[src/rtl/game_pkg.sv]
// game_pkg: shared game state codes, display constants and score-timer FSM states
package game_pkg;
  localparam logic [2:0] STATE_IDLE  = 3'b000;
  localparam logic [2:0] STATE_READY = 3'b001;
  localparam logic [2:0] STATE_PLAY  = 3'b010;
  localparam logic [2:0] STATE_OVER  = 3'b011;
  localparam logic [3:0] BCD_BLANK   = 4'd10;
  typedef enum logic [1:0] {IDLE, RUN, DONE} fsm_t;
endpackage

[src/rtl/bcd_add3.sv]
// bcd_add3: 3-digit BCD plus small binary addend, saturating at 999
module bcd_add3 (
  input  logic [3:0] i_d100,
  input  logic [3:0] i_d10,
  input  logic [3:0] i_d1,
  input  logic [3:0] i_add,
  output logic [3:0] o_d100,
  output logic [3:0] o_d10,
  output logic [3:0] o_d1
);
  logic [4:0] w_s1, w_s10, w_s100;
  logic       w_c1, w_c10, w_c100;
  assign w_s1   = {1'b0, i_d1} + {1'b0, i_add};
  assign w_c1   = w_s1 > 5'd9;
  assign w_s10  = {1'b0, i_d10} + {4'd0, w_c1};
  assign w_c10  = w_s10 > 5'd9;
  assign w_s100 = {1'b0, i_d100} + {4'd0, w_c10};
  assign w_c100 = w_s100 > 5'd9;
  // a carry out of the hundreds digit means the true sum passed 999
  assign o_d1   = w_c100 ? 4'd9 : w_c1  ? 4'(w_s1 - 5'd10)  : w_s1[3:0];
  assign o_d10  = w_c100 ? 4'd9 : w_c10 ? 4'(w_s10 - 5'd10) : w_s10[3:0];
  assign o_d100 = w_c100 ? 4'd9 : w_s100[3:0];
endmodule

[src/rtl/game_score_timer.sv]
// game_score_timer: BCD score keeper and round countdown with one-cycle time_up pulse
module game_score_timer
  import game_pkg::*;
#(
  parameter int         TICKS_PER_SEC = 1000,
  parameter logic [2:0] COUNT_INIT    = 3'd7,
  parameter logic [3:0] BONUS_PTS     = 4'd5
) (
  input  logic       Game_clk,
  input  logic       reset,
  input  logic [2:0] state,
  input  logic       hit,
  input  logic       bonus,
  output logic [3:0] score100,
  output logic [3:0] score10,
  output logic [3:0] score1,
  output logic [2:0] countDown,
  output logic       time_up
);
  localparam int TW = $clog2(TICKS_PER_SEC);
  localparam logic [TW-1:0] TICK_MAX = TW'(TICKS_PER_SEC - 1);
  fsm_t          r_fsm, w_fsm_n;
  logic [TW-1:0] r_tick, w_tick_n;
  logic [2:0]    r_cd, w_cd_n;
  logic [3:0]    r_s100, r_s10, r_s1, w_s100_n, w_s10_n, w_s1_n;
  logic [3:0]    w_a100, w_a10, w_a1, w_add;
  logic          r_prev_play, r_time_up, w_time_up_n;
  logic          w_play, w_entry, w_wrap;
  assign w_play  = state == STATE_PLAY;
  assign w_entry = w_play & ~r_prev_play;
  assign w_wrap  = r_tick == TICK_MAX;
  assign w_add   = (hit ? 4'd1 : 4'd0) + (bonus ? BONUS_PTS : 4'd0);
  bcd_add3 u_add (
    .i_d100(r_s100),
    .i_d10 (r_s10),
    .i_d1  (r_s1),
    .i_add (w_add),
    .o_d100(w_a100),
    .o_d10 (w_a10),
    .o_d1  (w_a1)
  );
  always_comb begin
    w_fsm_n     = r_fsm;
    w_tick_n    = r_tick;
    w_cd_n      = r_cd;
    w_s100_n    = r_s100;
    w_s10_n     = r_s10;
    w_s1_n      = r_s1;
    w_time_up_n = 1'b0;
    case (r_fsm)
      IDLE: if (w_entry) begin
        w_fsm_n  = RUN;
        w_tick_n = '0;
        w_cd_n   = COUNT_INIT;
        w_s100_n = 4'd0;
        w_s10_n  = 4'd0;
        w_s1_n   = 4'd0;
      end
      RUN: if (!w_play) begin
        w_fsm_n  = IDLE;
        w_tick_n = '0;
      end else begin
        w_s100_n = w_a100;
        w_s10_n  = w_a10;
        w_s1_n   = w_a1;
        w_tick_n = w_wrap ? '0 : r_tick + TW'(1);
        w_cd_n   = w_wrap ? r_cd - 3'd1 : r_cd;
        w_time_up_n = w_wrap && r_cd == 3'd1;
        w_fsm_n  = w_time_up_n ? DONE : RUN;
      end
      default: w_fsm_n = w_play ? DONE : IDLE;
    endcase
  end
  always_ff @(posedge Game_clk or negedge reset) begin
    if (!reset) begin
      r_fsm       <= IDLE;
      r_tick      <= '0;
      r_cd        <= 3'd0;
      r_s100      <= 4'd0;
      r_s10       <= 4'd0;
      r_s1        <= 4'd0;
      r_prev_play <= 1'b0;
      r_time_up   <= 1'b0;
    end else begin
      r_fsm       <= w_fsm_n;
      r_tick      <= w_tick_n;
      r_cd        <= w_cd_n;
      r_s100      <= w_s100_n;
      r_s10       <= w_s10_n;
      r_s1        <= w_s1_n;
      r_prev_play <= w_play;
      r_time_up   <= w_time_up_n;
    end
  end
  assign score100  = r_s100;
  assign score10   = r_s10;
  assign score1    = r_s1;
  assign countDown = r_cd;
  assign time_up   = r_time_up;
endmodule

[config.mk]
export PLATFORM = asap7
export DESIGN_NAME = game_score_timer
export DESIGN_NICKNAME = d
export VERILOG_FILES = /design/src/rtl/game_pkg.sv /design/src/rtl/bcd_add3.sv /design/src/rtl/game_score_timer.sv
export SDC_FILE = /design/constraint.sdc
export NUM_CORES = 1
export LEC_CHECK = 0
export BUFFER_PORTS_ARGS = -buffer_cell BUFx2_ASAP7_75t_R
export CORE_MARGIN = 3
export CORE_UTILIZATION = 45
export CORNER = TC
export CTS_CLUSTER_DIAMETER = 40
export CTS_CLUSTER_SIZE = 24
export DETAILED_ROUTE_END_ITERATION = 16
export PLACE_DENSITY = 0.75
export SYNTH_ARGS = -nofsm -noshare
export SYNTH_HDL_FRONTEND = slang
export SYNTH_SLANG_ARGS = --single-unit
[constraint.sdc]
# times in ps, capacitances in fF
create_clock -name Game_clk -period 360 [get_ports Game_clk]
set_input_delay 36 -clock Game_clk [delete_from_list [all_inputs] [get_ports Game_clk]]
set_output_delay 36 -clock Game_clk [all_outputs]
set_load 1 [all_outputs]
Yosys cells after proc, flatten, opt, wreduce, memory -nomap -nowiden
Index checks and enable logic that the tools add are counted.
{"block": "op_classes", "mux": 29, "shift": 0, "eq_ne": 7, "bitwise_logic": 2, "reduce_logical": 6, "n_lt_le_gt_ge": 3, "n_div": 0, "multipliers": 0, "addsub": 8}
{"operator": "4-bit 2-to-1 mux", "n": 9}
{"operator": "10-bit 2-to-1 mux", "n": 3}
{"operator": "4-bit case mux with 2 select lines", "n": 3}
{"operator": "10-bit case mux with 2 select lines", "n": 1}
{"operator": "5-bit by 4-bit greater-than comparator with 1-bit output (second input constant)", "n": 3}
{"operator": "3-bit 2-to-1 mux", "n": 4}
{"operator": "10-bit by 1-bit adder with 10-bit output (second input constant)", "n": 1}
{"operator": "4-bit by 1-bit adder with 5-bit output", "n": 2}
{"operator": "10-bit == test (second input constant)", "n": 1}
{"operator": "2-bit 2-to-1 mux", "n": 4}
{"operator": "4-bit subtractor (second input constant)", "n": 2}
{"operator": "2-bit inequality test (second input constant)", "n": 3}
{"operator": "3-bit case mux with 2 select lines", "n": 1}
{"operator": "4-bit by 4-bit adder with 5-bit output", "n": 1}
{"operator": "1-bit by 3-bit adder with 4-bit output", "n": 1}
{"operator": "2-bit case mux with 2 select lines", "n": 1}
{"operator": "4-bit AND reduction", "n": 1}
{"operator": "3-bit by 1-bit == test with 1-bit output (second input constant)", "n": 1}
{"operator": "3-bit by 2-bit == test with 1-bit output (second input constant)", "n": 1}
{"operator": "1-bit 2-to-1 mux", "n": 3}
{"operator": "3-bit AND reduction", "n": 1}
{"operator": "3-bit by 1-bit subtractor with 3-bit output (second input constant)", "n": 1}
{"operator": "2-bit by 1-bit == test with 1-bit output (second input constant)", "n": 1}
{"operator": "2-bit logical NOT", "n": 1}
{"operator": "other kinds (5)", "n": 5}
{"block": "totals", "wordCells": 63, "latch_bits": 0, "n_memories": 0, "regBits": 29, "mem_bits_rw": 0, "inputBits": 7, "mem_bits_ro": 0, "out_inout_bits": 16}

Depth between registers and ports, before layout
Gate-level depths: netlist (run 1).
{"block": "depth", "depth_word": 11, "depth_mapped": 10, "depth_no_buf": 8}

Modules after synthesis
From an unflattened synthesis (run 1), not the netlist that was laid out.
{"block": "unflattened", "hier_cells": 247, "area_unflattened_um2": 31.580}
{"module": "game_score_timer", "area_per_inst_um2": 24.407, "seq_area_each_um2": 10.993, "cells_each": 174, "instances": 1}
{"module": "bcd_add3", "area_per_inst_um2": 7.173, "seq_area_each_um2": 0.000, "cells_each": 73, "instances": 1}

Least setup slack after synthesis (run 1)
No wires, ideal clock.
{"block": "synth_timing", "kind": "register -> register", "start": "register r_s1[0], in the netlist score1[0]", "end": "register r_s100[3], in the netlist score100[3]", "setup_ps": 25.0, "path_buffers": 0, "stages_incl_launch_ff": 8, "synth_period_minus_slack_ps": 327.4, "required_ps": 335.0, "arrival_ps": 302.4, "path_slack_ps": 32.6, "cell_sequence": "DFFASRHQNx1 -> FAx1 -> INVx1 -> AO21x1 -> OA211x2 -> OR4x1 -> OR2x2 -> AOI21x1"}
{"block": "synth_via", "elab_chain_len": 9}
{"item": "start: declaration", "line_no": "game_score_timer.sv:25", "text": "logic [3:0] r_s100, r_s10, r_s1, w_s100_n, w_s10_n, w_s1_n;"}
{"item": "start signal: assignment", "line_no": "game_score_timer.sv:90", "text": "r_s1 <= w_s1_n;"}
{"item": "4-bit by 4-bit adder with 5-bit output (*)", "line_no": "bcd_add3.sv:13", "text": "assign w_s1 = {1'b0, i_d1} + {1'b0, i_add};"}
{"item": "5-bit by 4-bit greater-than comparator with 1-bit output (*)", "line_no": "bcd_add3.sv:14", "text": "assign w_c1 = w_s1 > 5'd9;"}
{"item": "4-bit by 1-bit adder with 5-bit output (*)", "line_no": "bcd_add3.sv:15", "text": "assign w_s10 = {1'b0, i_d10} + {4'd0, w_c1};"}
{"item": "5-bit by 4-bit greater-than comparator with 1-bit output (*)", "line_no": "bcd_add3.sv:16", "text": "assign w_c10 = w_s10 > 5'd9;"}
{"item": "4-bit by 1-bit adder with 5-bit output (*)", "line_no": "bcd_add3.sv:17", "text": "assign w_s100 = {1'b0, i_d100} + {4'd0, w_c10};"}
{"item": "5-bit by 4-bit greater-than comparator with 1-bit output", "line_no": "bcd_add3.sv:18", "text": "assign w_c100 = w_s100 > 5'd9;"}
{"item": "4-bit 2-to-1 mux (*)", "line_no": "bcd_add3.sv:22", "text": "assign o_d100 = w_c100 ? 4'd9 : w_s100[3:0];"}
{"item": "4-bit 2-to-1 mux (*)", "line_no": "game_score_timer.sv:59", "text": "RUN: if (!w_play) begin"}
{"item": "4-bit case mux with 2 select lines (*)", "line_no": "game_score_timer.sv:50", "text": "case (r_fsm)"}
{"item": "end signal: assignment", "line_no": "game_score_timer.sv:88", "text": "r_s100 <= w_s100_n;"}
{"item": "end: declaration", "line_no": "game_score_timer.sv:25"}
Every way passes the cells marked *; elsewhere a longest branch is shown, timed or not. The select of a mux whose other input is x is not followed.
A chain may end at the register's enable or synchronous reset.

Worst setup path in the final report (run 1)
{"block": "layout_timing", "start": "register r_s1[0], in the netlist score1[0]", "end": "register r_s10[2], in the netlist score10[2]"}
{"block": "layout_via", "elab_chain_len": 9, "word_cells_on_any_way": 11, "classes_between": "add/sub: 4; order compare: 3; mux: 4"}
{"item": "4-bit by 4-bit adder with 5-bit output (*)", "line_no": "bcd_add3.sv:13"}
{"item": "5-bit by 4-bit greater-than comparator with 1-bit output (*)", "line_no": "bcd_add3.sv:14"}
{"item": "4-bit by 1-bit adder with 5-bit output (*)", "line_no": "bcd_add3.sv:15"}
{"item": "5-bit by 4-bit greater-than comparator with 1-bit output", "line_no": "bcd_add3.sv:16"}
{"item": "4-bit by 1-bit adder with 5-bit output", "line_no": "bcd_add3.sv:17"}
{"item": "5-bit by 4-bit greater-than comparator with 1-bit output", "line_no": "bcd_add3.sv:18"}
{"item": "4-bit 2-to-1 mux (*)", "line_no": "bcd_add3.sv:21", "text": "assign o_d10 = w_c100 ? 4'd9 : w_c10 ? 4'(w_s10 - 5'd10) : w_s10[3:0];"}
{"item": "4-bit 2-to-1 mux (*)", "line_no": "game_score_timer.sv:59"}
{"item": "4-bit case mux with 2 select lines (*)", "line_no": "game_score_timer.sv:50"}
{"item": "end signal: assignment", "line_no": "game_score_timer.sv:89", "text": "r_s10 <= w_s10_n;"}
{"item": "end: declaration", "line_no": "game_score_timer.sv:25"}
Marks and branches as above.

==> metrics.log, run 1 <==
[metrics] status: finished clean
[metrics] Inserted Clock Buffers: 5
[metrics] initial core utilization: a little under half
[metrics] top library cells by usage in the layout, fill and taps aside: BUFx2_ASAP7_75t_R (29), DFFASRHQNx1_ASAP7_75t_R (29), TIEHIx1_ASAP7_75t_R (29)
[metrics] core region area: 59.19 um^2
[metrics] Clock Skew: ~5.3 ps
[metrics] xor/xnor cell area share of the yosys netlist: 2.298%
[metrics] Synth Warn #: 1
[metrics] pin count of the biggest net entering global routing: 30
[metrics] final wirelength: roughly 550 um
[metrics] cell area after synthesis: roughly 28 um^2
[metrics] count of vias placed by the detailed router: 2096
[metrics] CTS tree: done
[metrics] sort of element at the end of the critical path: flip-flop
[metrics] root buffer cell: BUFx2_ASAP7_75t_R
[metrics] post-detailed-placement half-perimeter wirelength: ~420 um
[metrics] H-Tree Level Count: 2
[metrics] final hold vios: 0
[metrics] power per cell area: ~5400 nW/um^2
[metrics] # resized after CTS: 0
[metrics] path category of the worst min-delay check: input port to flip-flop
[metrics] floorplan row count: 28
[metrics] adder and majority cell fraction of the synthesized area: less than 1%
[metrics] via count of the first global-routing pass: 1804
[metrics] post-route standard cell area excluding fillers: between 30 and 40 um^2
[metrics] combinational power share: ~27%
[metrics] diode insertion count for antenna repair: 0
[metrics] Top Ports: 23
[metrics] type of the worst setup path: flip-flop to flip-flop
[metrics] register bit count reported by yosys: 29
[metrics] number of buffers inserted by post-CTS setup repair: 0
[metrics] start point of the worst hold path: state[1]
[metrics] Synth top area share: slightly below 40%
[metrics] Critical Path RT: 405 ps
[metrics] Post-layout nets: between 200 and 300
[metrics] number of design-rule violations left by the first detailed-router iteration: 29
[metrics] shortest period the worst path allows: around 310 ps
[metrics] Clk pin slew, worst setup/hold paths: around 31 ps
[metrics] combinational family with the most area after synthesis: simple AND/OR/NAND/NOR gates
[metrics] count of final setup violators: 0
[metrics] aggregate global-route resource usage: under 10%
[metrics] switching part of the total power: 37.28%
[metrics] Avg Cell Area, Syn: 0.1330 um^2
[metrics] reg-to-reg startpoint: score1[0]
[metrics] drt drc: 0
[metrics] distinct cell type count after synthesis: 35
[metrics] Area contributors post-synth: DFFASRHQNx1_ASAP7_75t_R (39%), AO21x1_ASAP7_75t_R (6.0%), AND2x2_ASAP7_75t_R (4.7%), INVx1_ASAP7_75t_R (3.9%), AND3x1_ASAP7_75t_R (3.8%)
[metrics] global-route wire length before repair: about 880 um
[metrics] die boundary height: 13.88 um
[metrics] clock sinks: 29
[metrics] sequential fraction of design power: 38.4%
[metrics] transition time at the pin with the least slew margin: between 100 and 150 ps
[metrics] compound-cell area share of the yosys netlist: 21.88%
[metrics] total internal power: around 0.11 mW
[metrics] count of pins over their slew limit: 0
[metrics] number of inserted filler cells in the final layout: roughly 320
[metrics] die footprint: 192.5 um^2
[metrics] chip width: around 14 um
[metrics] number of standard cells after synthesis: 210
[metrics] number of vias per cell after detailed routing: 6.509
[metrics] crit path max fanout: 6
[metrics] remaining max-slew budget at the tightest pin: between 60% and 70%
[metrics] Sw Pwr: between 0.06 and 0.07 mW
[metrics] number of buffers inserted by port buffering: 22
[metrics] clock share of power: around a third
[metrics] standard cell area after detailed placement: roughly 32 um^2
[metrics] clock latency on the worst-skew pair: 51 ps
[metrics] cell type with the largest total area after synthesis: DFFASRHQNx1_ASAP7_75t_R
[metrics] total iterations of the first detailed-routing run: 4
[metrics] routed len/inst: roughly 1.7 um
[metrics] area growth from synthesis to final layout: 16.66%
[metrics] nature of the critical path startpoint: flip-flop
[metrics] number of routed nets with antenna violations: 0
[metrics] final total negative setup slack: 0 ps
[metrics] fraction of layout instances using a drive strength above 1: a little under a third
[metrics] sequential share of the synthesized area: between 30% and 40%
[metrics] worst vdd ir: roughly 1300 uV
[metrics] GRT overflow: 0
[metrics] Worst EP arrival: ~350 ps
[metrics] simple-gate portion of the synthesized area: 27.78%
[metrics] unrepaired setup endpoints after global routing: no
[metrics] maximum buffer depth of the clock tree: 2
[metrics] max-cap violations: 0
[metrics] routability congestion estimate: between 0.5 and 0.6
[metrics] startpoint of the worst setup timing path: score1[0]
[metrics] reported leakage power: roughly 25 nW
[metrics] Tcrit/Tclk final: a little under nine tenths
[metrics] fmax: between 3000 and 4000 MHz
-- synth_stat cells --
cell / number
DFFASRHQNx1_ASAP7_75t_R: 29
INVx1_ASAP7_75t_R: 25
AO21x1_ASAP7_75t_R: 19
AND2x2_ASAP7_75t_R: 15
AND3x1_ASAP7_75t_R: 12
NAND2x1_ASAP7_75t_R: 12
OR2x2_ASAP7_75t_R: 12
OR3x1_ASAP7_75t_R: 10
NOR2x1_ASAP7_75t_R: 8
OAI21x1_ASAP7_75t_R: 8
OA21x2_ASAP7_75t_R: 7
OA211x2_ASAP7_75t_R: 6
BUFx6f_ASAP7_75t_R: 5
AND4x1_ASAP7_75t_R: 4
AO22x1_ASAP7_75t_R: 4
AOI21x1_ASAP7_75t_R: 4
OR4x1_ASAP7_75t_R: 4
OR5x1_ASAP7_75t_R: 4
AO32x1_ASAP7_75t_R: 3
XOR2x2_ASAP7_75t_R: 3
AND5x1_ASAP7_75t_R: 2
AND3x2_ASAP7_75t_R: 1
AO221x1_ASAP7_75t_R: 1
AOI211x1_ASAP7_75t_R: 1
AOI22x1_ASAP7_75t_R: 1
BUFx2_ASAP7_75t_R: 1
BUFx3_ASAP7_75t_R: 1
BUFx4f_ASAP7_75t_R: 1
FAx1_ASAP7_75t_R: 1
INVx3_ASAP7_75t_R: 1
OA22x2_ASAP7_75t_R: 1
OAI22x1_ASAP7_75t_R: 1
OR3x2_ASAP7_75t_R: 1
TIEHIx1_ASAP7_75t_R: 1
XNOR2x2_ASAP7_75t_R: 1
-- state kept, by name, indices dropped and copies added, names as in the netlist --
| signal | cells |
|---|---|
| r_tick | 10 |
| score100 | 4 |
| score10 | 4 |
| score1 | 4 |
| countDown | 3 |
| r_fsm | 2 |
| r_prev_play | 1 |
| time_up | 1 |
-- area by class of cell --
type | count | area, um^2 | area share (%)
multi-input combinational | 146 | 14.71 | 45.17
inverter | 26 | 1.166 | 3.581
sequential | 29 | 10.99 | 33.75
tap | 56 | 1.633 | 5.013
timing repair buffer | 28 | 2.114 | 6.491
tie | 29 | 1.268 | 3.894
clock inverter | 1 | 0.07290 | 0.2238
clock buffer | 7 | 0.6124 | 1.880
-- critical path, stage by stage, from the launching register on --
cell and delay [ps]:
DFFASRHQNx1_ASAP7_75t_R 71, FAx1_ASAP7_75t_R 34, INVx1_ASAP7_75t_R 23, AO21x1_ASAP7_75t_R 27, OA211x2_ASAP7_75t_R 42, OAI21x1_ASAP7_75t_R 34, OAI21x1_ASAP7_75t_R 26, OA211x2_ASAP7_75t_R 45
-- per-layer routing --
layer / track usage, % / part of all wire [%] / wire, um / up-vias
M1: - / - / - / 809
M2: 7.804 / 39 / 213 / 1161
M3: 6.497 / 50 / 271 / 106
M4: 1.320 / 8.2 / 45 / 20
M5: 1.238 / 3.1 / 17 / 0
M6: 0 / 0 / 0 / 0
M7: 0 / 0 / 0 / -
-- power by group through the flow --
stage / Clock, mW / Combinational [mW] / Sequential (mW)
2_1_floorplan: 0 / 0.0398 / 0.0687
3_3_place_gp: 0 / 0.0481 / 0.0699
3_5_place_dp: 0 / 0.0483 / 0.0700
4_1_cts: 0.0622 / 0.0483 / 0.0680
5_1_grt: 0.0646 / 0.0509 / 0.0685
6_report: 0.0610 / 0.0483 / 0.0681
-- cell families (layout without fill, tap and decap cells) --
family / Yosys count / after routing
simple gates: 85 / 85
compound gates: 56 / 56
buf+inv: 34 / 62
flops: 29 / 29
xor+xnor: 4 / 4
fa+ha+maj: 1 / 1
other cells: 1 / 29
-- what timing repair did --
item / in CTS / in global routing
endpoints found under the hold margin: 0 / 3
hold buffers: 0 / 1
setup endpoints to repair: 0 / 0
-- path summary, 6_finish.rpt --
kind,endpoint,slack (ps),cells after the start
worst max-delay path,score10[2],52,7
max in group asynchronous,score1[2],312,2
worst min register to register,score100[3],67,1
min in group asynchronous,countDown[1],15,2
worst min-delay path,r_prev_play,4,2
worst max register to register,score10[2],52,7
-- through the flow --
| stage | utilization, % | power (mW) | hold slack, ps | setup slack, ps | instances |
|---|---|---|---|---|---|
| finish | 55.02 | 0.1774 | 4.446 | 52.36 | 322 |
| global route | 55.02 | 0.1840 | 0.7196 | 40.70 | 322 |
| CTS | 54.90 | 0.1785 | 0.8830 | 53.95 | 321 |
| detailed placement | 53.74 | 0.1183 | 62.50 | 43.17 | 313 |
| global placement | 53.74 | 0.1181 | 62.65 | 47.56 | 313 |
| floorplan | - | 0.1085 | 14.84 | 32.61 | 238 |
(Power assumes the default switching activity.)
==> run 2: changes to the inputs <==
--- a/config.mk
+++ b/config.mk
@@ -13,6 +13,7 @@
 export CTS_CLUSTER_SIZE = 24
 export DETAILED_ROUTE_END_ITERATION = 16
 export PLACE_DENSITY = 0.75
+export REMOVE_ABC_BUFFERS = 1
 export SYNTH_ARGS = -nofsm -noshare
 export SYNTH_HDL_FRONTEND = slang
 export SYNTH_SLANG_ARGS = --single-unit
==> run 2 against run 1 <==
Against the previous run:
- die area stayed put
- via count is 4.2% lower
- clock power is 25% higher
- clock-buffer cell count is 1 higher
- clock skew is 0.96 ps lower
- final cell count is 0.62% lower
- highest routed layer unchanged
- hold slack worse by 2.8 ps
- non-clock buffer count is 2 lower
- flip-flop and latch count stayed put
- power is 8.5% higher
- register-to-register slack hardly changed
- largest power group is now clock
- wire length is 5.5% lower
==> metrics.log, run 2 (same netlist as run 1, synthesis figures left out) <==
[metrics] status: finished clean
[metrics] H-Tree Level Count: 2 (unchanged)
[metrics] instance count after placement with tap cells included: 312 (-0.32%)
[metrics] routability congestion estimate: 0.5441 (-3.8%)
[metrics] max FFs per register: 10 (unchanged)
[metrics] register with the highest flop count: r_tick
[metrics] count of pins over their slew limit: 0 (unchanged)
[metrics] final total negative setup slack: 0 ps (unchanged)
[metrics] number of buffers inserted by port buffering: 22 (unchanged)
[metrics] die boundary height: 13.88 um (unchanged)
[metrics] Sequential Area: 10.99 um^2 (unchanged)
[metrics] clock latency on the worst-skew pair: 50 ps (-2 ps)
[metrics] diode insertion count for antenna repair: 0 (unchanged)
[metrics] core region area: 59.19 um^2 (unchanged)
[metrics] fmax: 3245 MHz (-0.16%)
[metrics] length of routed M3 wiring: 241 um (-11%)
[metrics] count of vias placed by the detailed router: 2009 (-4.2%)
[metrics] routed len/inst: 1.616 um (-4.9%)
[metrics] initial core utilization: 47.17% (unchanged)
[metrics] post-detailed-placement half-perimeter wirelength: 408.9 um (-3.2%)
[metrics] Post-CTS Hold Buffers: 0 (unchanged)
[metrics] path category of the worst min-delay check: input port to asynchronous set/reset pin
[metrics] number of design-rule violations left by the first detailed-router iteration: 48 (+66%)
[metrics] fraction of layout instances using a drive strength above 1: 31.06% (-0.52 points)
[metrics] count of placed standard cells in the final layout, fillers left out: 320 (-0.62%)
[metrics] power per cell area: 5895 nW/um^2 (+8.2%)
[metrics] Worst EP arrival: 340 ps (-13 ps)
[metrics] amount of wire on M4 after detailed routing: 61 um (+36%)
[metrics] number of buffers inserted by post-CTS setup repair: 0 (unchanged)
[metrics] floorplan row count: 28 (unchanged)
[metrics] maximum buffer depth of the clock tree: 2 (unchanged)
[metrics] unrepaired setup endpoints after global routing: no
[metrics] root buffer cell: BUFx2_ASAP7_75t_R
[metrics] nature of the critical path startpoint: flip-flop
[metrics] post-route standard cell area excluding fillers: 32.64 um^2 (+0.22%)
[metrics] worst vdd ir: 1534 uV (+20%)
[metrics] Inserted Clock Buffers: 5 (unchanged)
[metrics] Critical Path RT: 391 ps (-13 ps)
[metrics] type of the worst setup path: flip-flop to flip-flop
[metrics] post-route setup slack: 51.86 ps (-0.4989 ps)
[metrics] top library cells by usage in the layout, fill and taps aside: DFFASRHQNx1_ASAP7_75t_R (29), TIEHIx1_ASAP7_75t_R (29), BUFx2_ASAP7_75t_R (27)
[metrics] max-cap violations: 0 (unchanged)
[metrics] drt drc: 0 (unchanged)
[metrics] CTS tree: done
[metrics] number of inserted filler cells in the final layout: 333 (+4.7%)
[metrics] sort of element at the end of the critical path: flip-flop
[metrics] Top Ports: 23 (unchanged)
[metrics] # resized after CTS: 0 (unchanged)
[metrics] reported leakage power: 25.59 nW (+0.49%)
[metrics] global-route wire length before repair: 858 um (-2.3%)
[metrics] shortest period the worst path allows: 308.1 ps (+0.4989 ps)
[metrics] Place WS: 42.35 ps (-0.8168 ps)
[metrics] final wirelength: 517 um (-5.5%)
[metrics] chip width: 13.88 um (unchanged)
[metrics] pin count of the biggest net entering global routing: 30 (unchanged)
[metrics] clock sinks: 29 (unchanged)
[metrics] transition time at the pin with the least slew margin: 124.3 ps (-1.023 ps)
[metrics] count of final setup violators: 0 (unchanged)
[metrics] GRT overflow: 0 (unchanged)
[metrics] area growth from synthesis to final layout: 16.92%
[metrics] Clock Skew: 4.380 ps (-0.9564 ps)
[metrics] crit path max fanout: 10 (+4)
[metrics] final hold vios: 0 (unchanged)
[metrics] standard cell area after detailed placement: 31.73 um^2 (-0.28%)
[metrics] via count of the first global-routing pass: 1854 (+2.8%)
[metrics] aggregate global-route resource usage: 3.327% (-0.13 points)
[metrics] M2 routed wirelength after detailed routing: 197 um (-7.5%)
[metrics] Post-layout nets: 271 (-0.73%)
[metrics] footprint of the multi-input gates: 14.71 um^2 (unchanged)
[metrics] Clk pin slew, worst setup/hold paths: 28 ps (-3 ps)
[metrics] total iterations of the first detailed-routing run: 4 (unchanged)
[metrics] share of the core filled with cells: 55.15% (+0.12 points)
[metrics] number of vias per cell after detailed routing: 6.278 (-3.6%)
[metrics] number of routed nets with antenna violations: 0 (unchanged)
[metrics] Tcrit/Tclk final: 85.59% (+0.14 points)
[metrics] remaining max-slew budget at the tightest pin: 61.17% (+0.32 points)
[metrics] die footprint: 192.5 um^2 (unchanged)
[run 2: critical path, stage by stage (launching register included)]
cell and delay, ps:
DFFASRHQNx1_ASAP7_75t_R 69, INVx1_ASAP7_75t_R 28, AND4x1_ASAP7_75t_R 52, NOR2x1_ASAP7_75t_R 45
OR4x1_ASAP7_75t_R 54, OR2x2_ASAP7_75t_R 30, AOI21x1_ASAP7_75t_R 13
[run 2: final timing paths]
path	cells past startpoint	endpoint	slack, ps	from
setup / recovery	6	score100[3]	52	r_fsm[0]
hold / removal	1	r_tick[1]	2	reset
setup reg to reg	6	score100[3]	52	r_fsm[0]
hold reg to reg	2	r_tick[8]	69	r_tick[8]
max in group asynchronous	1	score1[1]	327	reset
min in group Game_clk	2	r_prev_play	9	state[1]
[run 2: where the power goes]
group	internal [mW]	total (mW)	switching, mW
logic	0.0218	0.0478	0.0261
clock network	0.0441	0.0764	0.0323
registers	0.0622	0.0682	0.00592
[run 2: metal layers]
layer	track usage, %	vias to the layer above	part of all wire (%)
M7	0	-	0
M6	0	0	0
M5	1.362	0	3.1
M4	1.544	17	12
M3	6.187	113	47
M2	7.187	1074	38
M1	-	805	-
[run 2: per-stage QoR]
stage	power, mW	hold slack, ps
floorplan	0.1058	14.84
global placement	0.1179	61.65
detailed placement	0.1181	61.64
CTS	0.1939	2.993
global route	0.1999	2.433
finish	0.1924	1.669
[run 2: final cells by class]
class	instances	area share, %
clock buffer	8	2.814
inverter	26	3.573
multi-input combinational	146	45.06
sequential	29	33.68
tap	56	5.002
tie	29	3.886
timing repair buffer	26	5.985
==> run 3: changes to the inputs <==
--- a/config.mk
+++ b/config.mk
@@ -12,8 +12,10 @@
 export CTS_CLUSTER_DIAMETER = 40
 export CTS_CLUSTER_SIZE = 24
 export DETAILED_ROUTE_END_ITERATION = 16
-export PLACE_DENSITY = 0.75
+export PLACE_DENSITY = 0.74
 export REMOVE_ABC_BUFFERS = 1
 export SYNTH_ARGS = -nofsm -noshare
 export SYNTH_HDL_FRONTEND = slang
+export SYNTH_HIERARCHICAL = 1
+export SYNTH_MINIMUM_KEEP_SIZE = 0
 export SYNTH_SLANG_ARGS = --single-unit
==> run 3 against run 2 <==
Against the previous run:
- the flow now finishes with violations (setup timing)
- clock skew rose by 0.94 ps
- final cell count increased by 18%
- global-route usage grew 0.31 points
- critical path depth up 9
==> metrics.log, run 3 <==
[metrics] sort of element at the end of the critical path: flip-flop
[metrics] most common library cell in the layout ignoring fill and taps: INVx1_ASAP7_75t_R
[metrics] number of buffers inserted by port buffering: 22 (unchanged)
[metrics] path category of the worst min-delay check: input port to asynchronous set/reset pin
[metrics] shortest period the worst path allows: 437.7 ps (+129.6 ps)
[metrics] area growth from synthesis to final layout: 21.15%
[metrics] clock latency on the worst-skew pair: 51 ps (about the same)
[metrics] floorplan row count: 30 (+7.1%)
[metrics] routed len/inst: 1.668 um (+3.3%)
[metrics] fmax: 2284 MHz (-30%)
[metrics] chip width: 14.38 um (+3.6%)
[metrics] clock sinks: 29 (unchanged)
[metrics] pin count of the biggest net entering global routing: 30 (unchanged)
[metrics] total iterations of the first detailed-routing run: 4 (unchanged)
[metrics] Avg Cell Area, Syn: 0.1279 um^2 (-3.8%)
[metrics] reported leakage power: 30.71 nW (+20%)
[metrics] initial core utilization: 46.88% (-0.29 points)
[metrics] cell type with the largest total area after synthesis: DFFASRHQNx1_ASAP7_75t_R
[metrics] number of design-rule violations left by the first detailed-router iteration: 49 (+2.1%)
[metrics] Cell Chain, Critical Path: INVx2 -> NAND2x1 -> INVx1 -> MAJx2 -> MAJx2 -> INVx2 -> FAx1 -> OR2x2 -> AND2x4 -> AO31x2 -> BUFx6f -> AND4x1 -> AO21x1 -> AND4x1 -> AO21x1
[metrics] aggregate global-route resource usage: 3.632% (+0.31 points)
[metrics] Tcrit/Tclk final: 121.6% (+36 points)
[metrics] post-detailed-placement half-perimeter wirelength: 475.9 um (+16%)
[metrics] crit path max fanout: 6 (-4)
[metrics] number of inserted filler cells in the final layout: 377 (+13%)
[metrics] status: finished with violations
[metrics] Synth top area share: 34.81% (-4.6 points)
[metrics] most used flip-flop cell after synthesis: DFFASRHQNx1_ASAP7_75t_R
[metrics] routability congestion estimate: 0.5405 (-0.66%)
[metrics] H-Tree Level Count: 2 (unchanged)
[metrics] type of the worst setup path: flip-flop to flip-flop
[metrics] Area contributors post-synth: DFFASRHQNx1_ASAP7_75t_R (35%), AO21x1_ASAP7_75t_R (6.4%), INVx1_ASAP7_75t_R (6.1%), AO31x2_ASAP7_75t_R (5.9%), OA211x2_ASAP7_75t_R (4.4%)
[metrics] buffers plus inverters on the worst setup path: 4 (+3)
[metrics] Worst EP arrival: 470 ps (+130 ps)
[metrics] distinct cell type count after synthesis: 34 (-2.9%)
[metrics] max FFs per register: 10 (unchanged)
[metrics] fraction of layout instances using a drive strength above 1: 32.81% (+1.7 points)
[metrics] violated checks: setup timing
[metrics] die footprint: 206.7 um^2 (+7.4%)
[metrics] sequential share of the synthesized area: 34.81% (-4.6 points)
[metrics] dominant delay contributor by cell family on the critical path: simple AND/OR/NAND/NOR gates
[metrics] Top Ports: 23 (unchanged)
[metrics] Critical Path RT: 392 ps (about the same)
[metrics] highest-delay cell along the critical path: DFFASRHQNx1_ASAP7_75t_R
[metrics] via count of the first global-routing pass: 2213 (+19%)
[metrics] count of pins over their slew limit: 0 (unchanged)
[metrics] number of standard cells after synthesis: 247 (+18%)
[metrics] post-route standard cell area excluding fillers: 38.26 um^2 (+17%)
[metrics] transition time at the pin with the least slew margin: 128.9 ps (+4.657 ps)
[metrics] die boundary height: 14.38 um (+3.6%)
[metrics] GRT overflow: 0 (unchanged)
[metrics] delay of the slowest critical-path stage: 64 ps (-5 ps)
[metrics] max-cap violations: 0 (unchanged)
[metrics] CTS tree: done
[metrics] post-route setup slack: -77.74 ps (-129.6 ps)
[metrics] drt drc: 0 (unchanged)
[metrics] worst vdd ir: 1292 uV (-16%)
[metrics] number of routed nets with antenna violations: 0 (unchanged)
[metrics] remaining max-slew budget at the tightest pin: 59.72% (-1.5 points)
[metrics] nature of the critical path startpoint: flip-flop
[metrics] power per cell area: 5487 nW/um^2 (-6.9%)
[metrics] reg2reg path depth: 15 (+9)
[metrics] Synth Warn #: 33 (+32)
[metrics] unrepaired setup endpoints after global routing: yes
[metrics] top library cells by usage in the layout, fill and taps aside: INVx1_ASAP7_75t_R (42), DFFASRHQNx1_ASAP7_75t_R (29), TIEHIx1_ASAP7_75t_R (29)
[metrics] register with the highest flop count: r_tick
[metrics] count of vias placed by the detailed router: 2398 (+19%)
[metrics] count of final setup violators: 12 (+12)
[metrics] number of vias per cell after detailed routing: 6.361 (+1.3%)
[metrics] global-route wire length before repair: 1.037 mm (+21%)
[metrics] Place WS: -88.60 ps (-130.9 ps)
[metrics] register bit count reported by yosys: 29 (unchanged)
[metrics] diode insertion count for antenna repair: 0 (unchanged)
[metrics] final wirelength: 629 um (+22%)
[metrics] root buffer cell: BUFx2_ASAP7_75t_R
[metrics] list of most frequent post-synthesis cells: INVx1_ASAP7_75t_R (44), DFFASRHQNx1_ASAP7_75t_R (29), AO21x1_ASAP7_75t_R (23)
[metrics] share of the core filled with cells: 56.80% (+1.6 points)
[metrics] Post-layout nets: 325 (+20%)
[metrics] Clk pin slew, worst setup/hold paths: 30 ps (+2 ps)
[metrics] cell depth of the worst setup path: 15 (+9)
[metrics] core region area: 67.36 um^2 (+14%)
[metrics] Clock Skew: 5.323 ps (+0.9438 ps)
[metrics] Inserted Clock Buffers: 5 (unchanged)
[metrics] sum of internal, switching and leakage power: 0.2099 mW (+9.1%)
[metrics] cell area after synthesis: 31.58 um^2 (+13%)
[metrics] final hold vios: 0 (unchanged)
[metrics] standard cell area after detailed placement: 36.90 um^2 (+16%)
[metrics] Post-synth ARST share: 100.0% (unchanged)
[metrics] maximum buffer depth of the clock tree: 2 (unchanged)
[metrics] count leader, synth: INVx1_ASAP7_75t_R
==> run 3: changes by cell type after synthesis, sizes merged, moves of 4 or more <==
cell   previous run  this run
AO21             19        23
OA211             6        12
AO31              0         8
AND4              4        15
OR4               4        11
INV              26        44
OAI21             8         4
AND2             15         8
==> run 3: worst paths after layout <==
| path | start | end | slack [ps] |
|---|---|---|---|
| setup reg to reg | score1[0] | score100[2] | -78 |
| hold reg to reg | score100[2] | score100[2] | 77 |
| hold / removal | reset | r_tick[9] | 1 |
| min in group Game_clk | state[1] | time_up | 51 |
| setup / recovery | score1[0] | score100[2] | -78 |
| max in group asynchronous | reset | score1[2] | 325 |
==> run 3: layout make-up <==
| type | instances | area, um^2 | area share [%] |
|---|---|---|---|
| Inverter | 44 | 1.954 | 5.107 |
| Clock buffer | 8 | 0.9185 | 2.401 |
| Multi-Input combinational cell | 162 | 17.74 | 46.38 |
| Sequential cell | 29 | 10.99 | 28.73 |
| Tap cell | 60 | 1.750 | 4.573 |
| Tie cell | 30 | 1.312 | 3.430 |
| Timing Repair Buffer | 44 | 3.587 | 9.375 |
==> run 3: power breakdown <==
| part | switching (mW) | leakage [nW] | internal [mW] |
|---|---|---|---|
| Combinational | 0.0317 | 25.3 | 0.0302 |
| Clock | 0.0334 | 1.13 | 0.0441 |
| Sequential | 0.00547 | 4.27 | 0.0650 |
==> run 3: stage by stage <==
stage          TNS (ps)  hold WS (ps)  instances
6_report         -774.4         1.005        377
5_1_grt          -959.7         3.413        377
4_1_cts          -793.6         3.158        375
3_5_place_dp     -940.8         61.67        365
3_3_place_gp     -880.6         62.16        365
2_1_floorplan    -969.5         14.84        265
==> run 3: per-layer routing <==
metal  part of all wire [%]  up-vias  wire (um)  GRT usage [%]
M1                        -      960          -              -
M7                        0        -          0              0
M5                      1.6        0         10         0.9724
M2                       41     1330        256          8.363
M4                      9.2        9         58          1.502
M3                       48       99        303          6.823
M6                        0        0          0              0
==> run 3: kinds of logic (layout without fill, tap and decap cells) <==
logic type | count (synthesis) | count (layout) | synth area share (%)
other cells | 2 | 30 | 0.2770
flops | 29 | 29 | 34.81
compound gates | 60 | 60 | 23.18
buf+inv | 54 | 96 | 8.910
fa+ha+maj | 4 | 4 | 2.124
simple gates | 94 | 94 | 28.62
xor+xnor | 4 | 4 | 2.078
==> run 3: timing repair <==
item,in CTS,in global routing
hold buffers,0,0
gates resized for setup,3,0
setup buffers,2,2
pin swaps,5,1
setup endpoints to repair,12,12
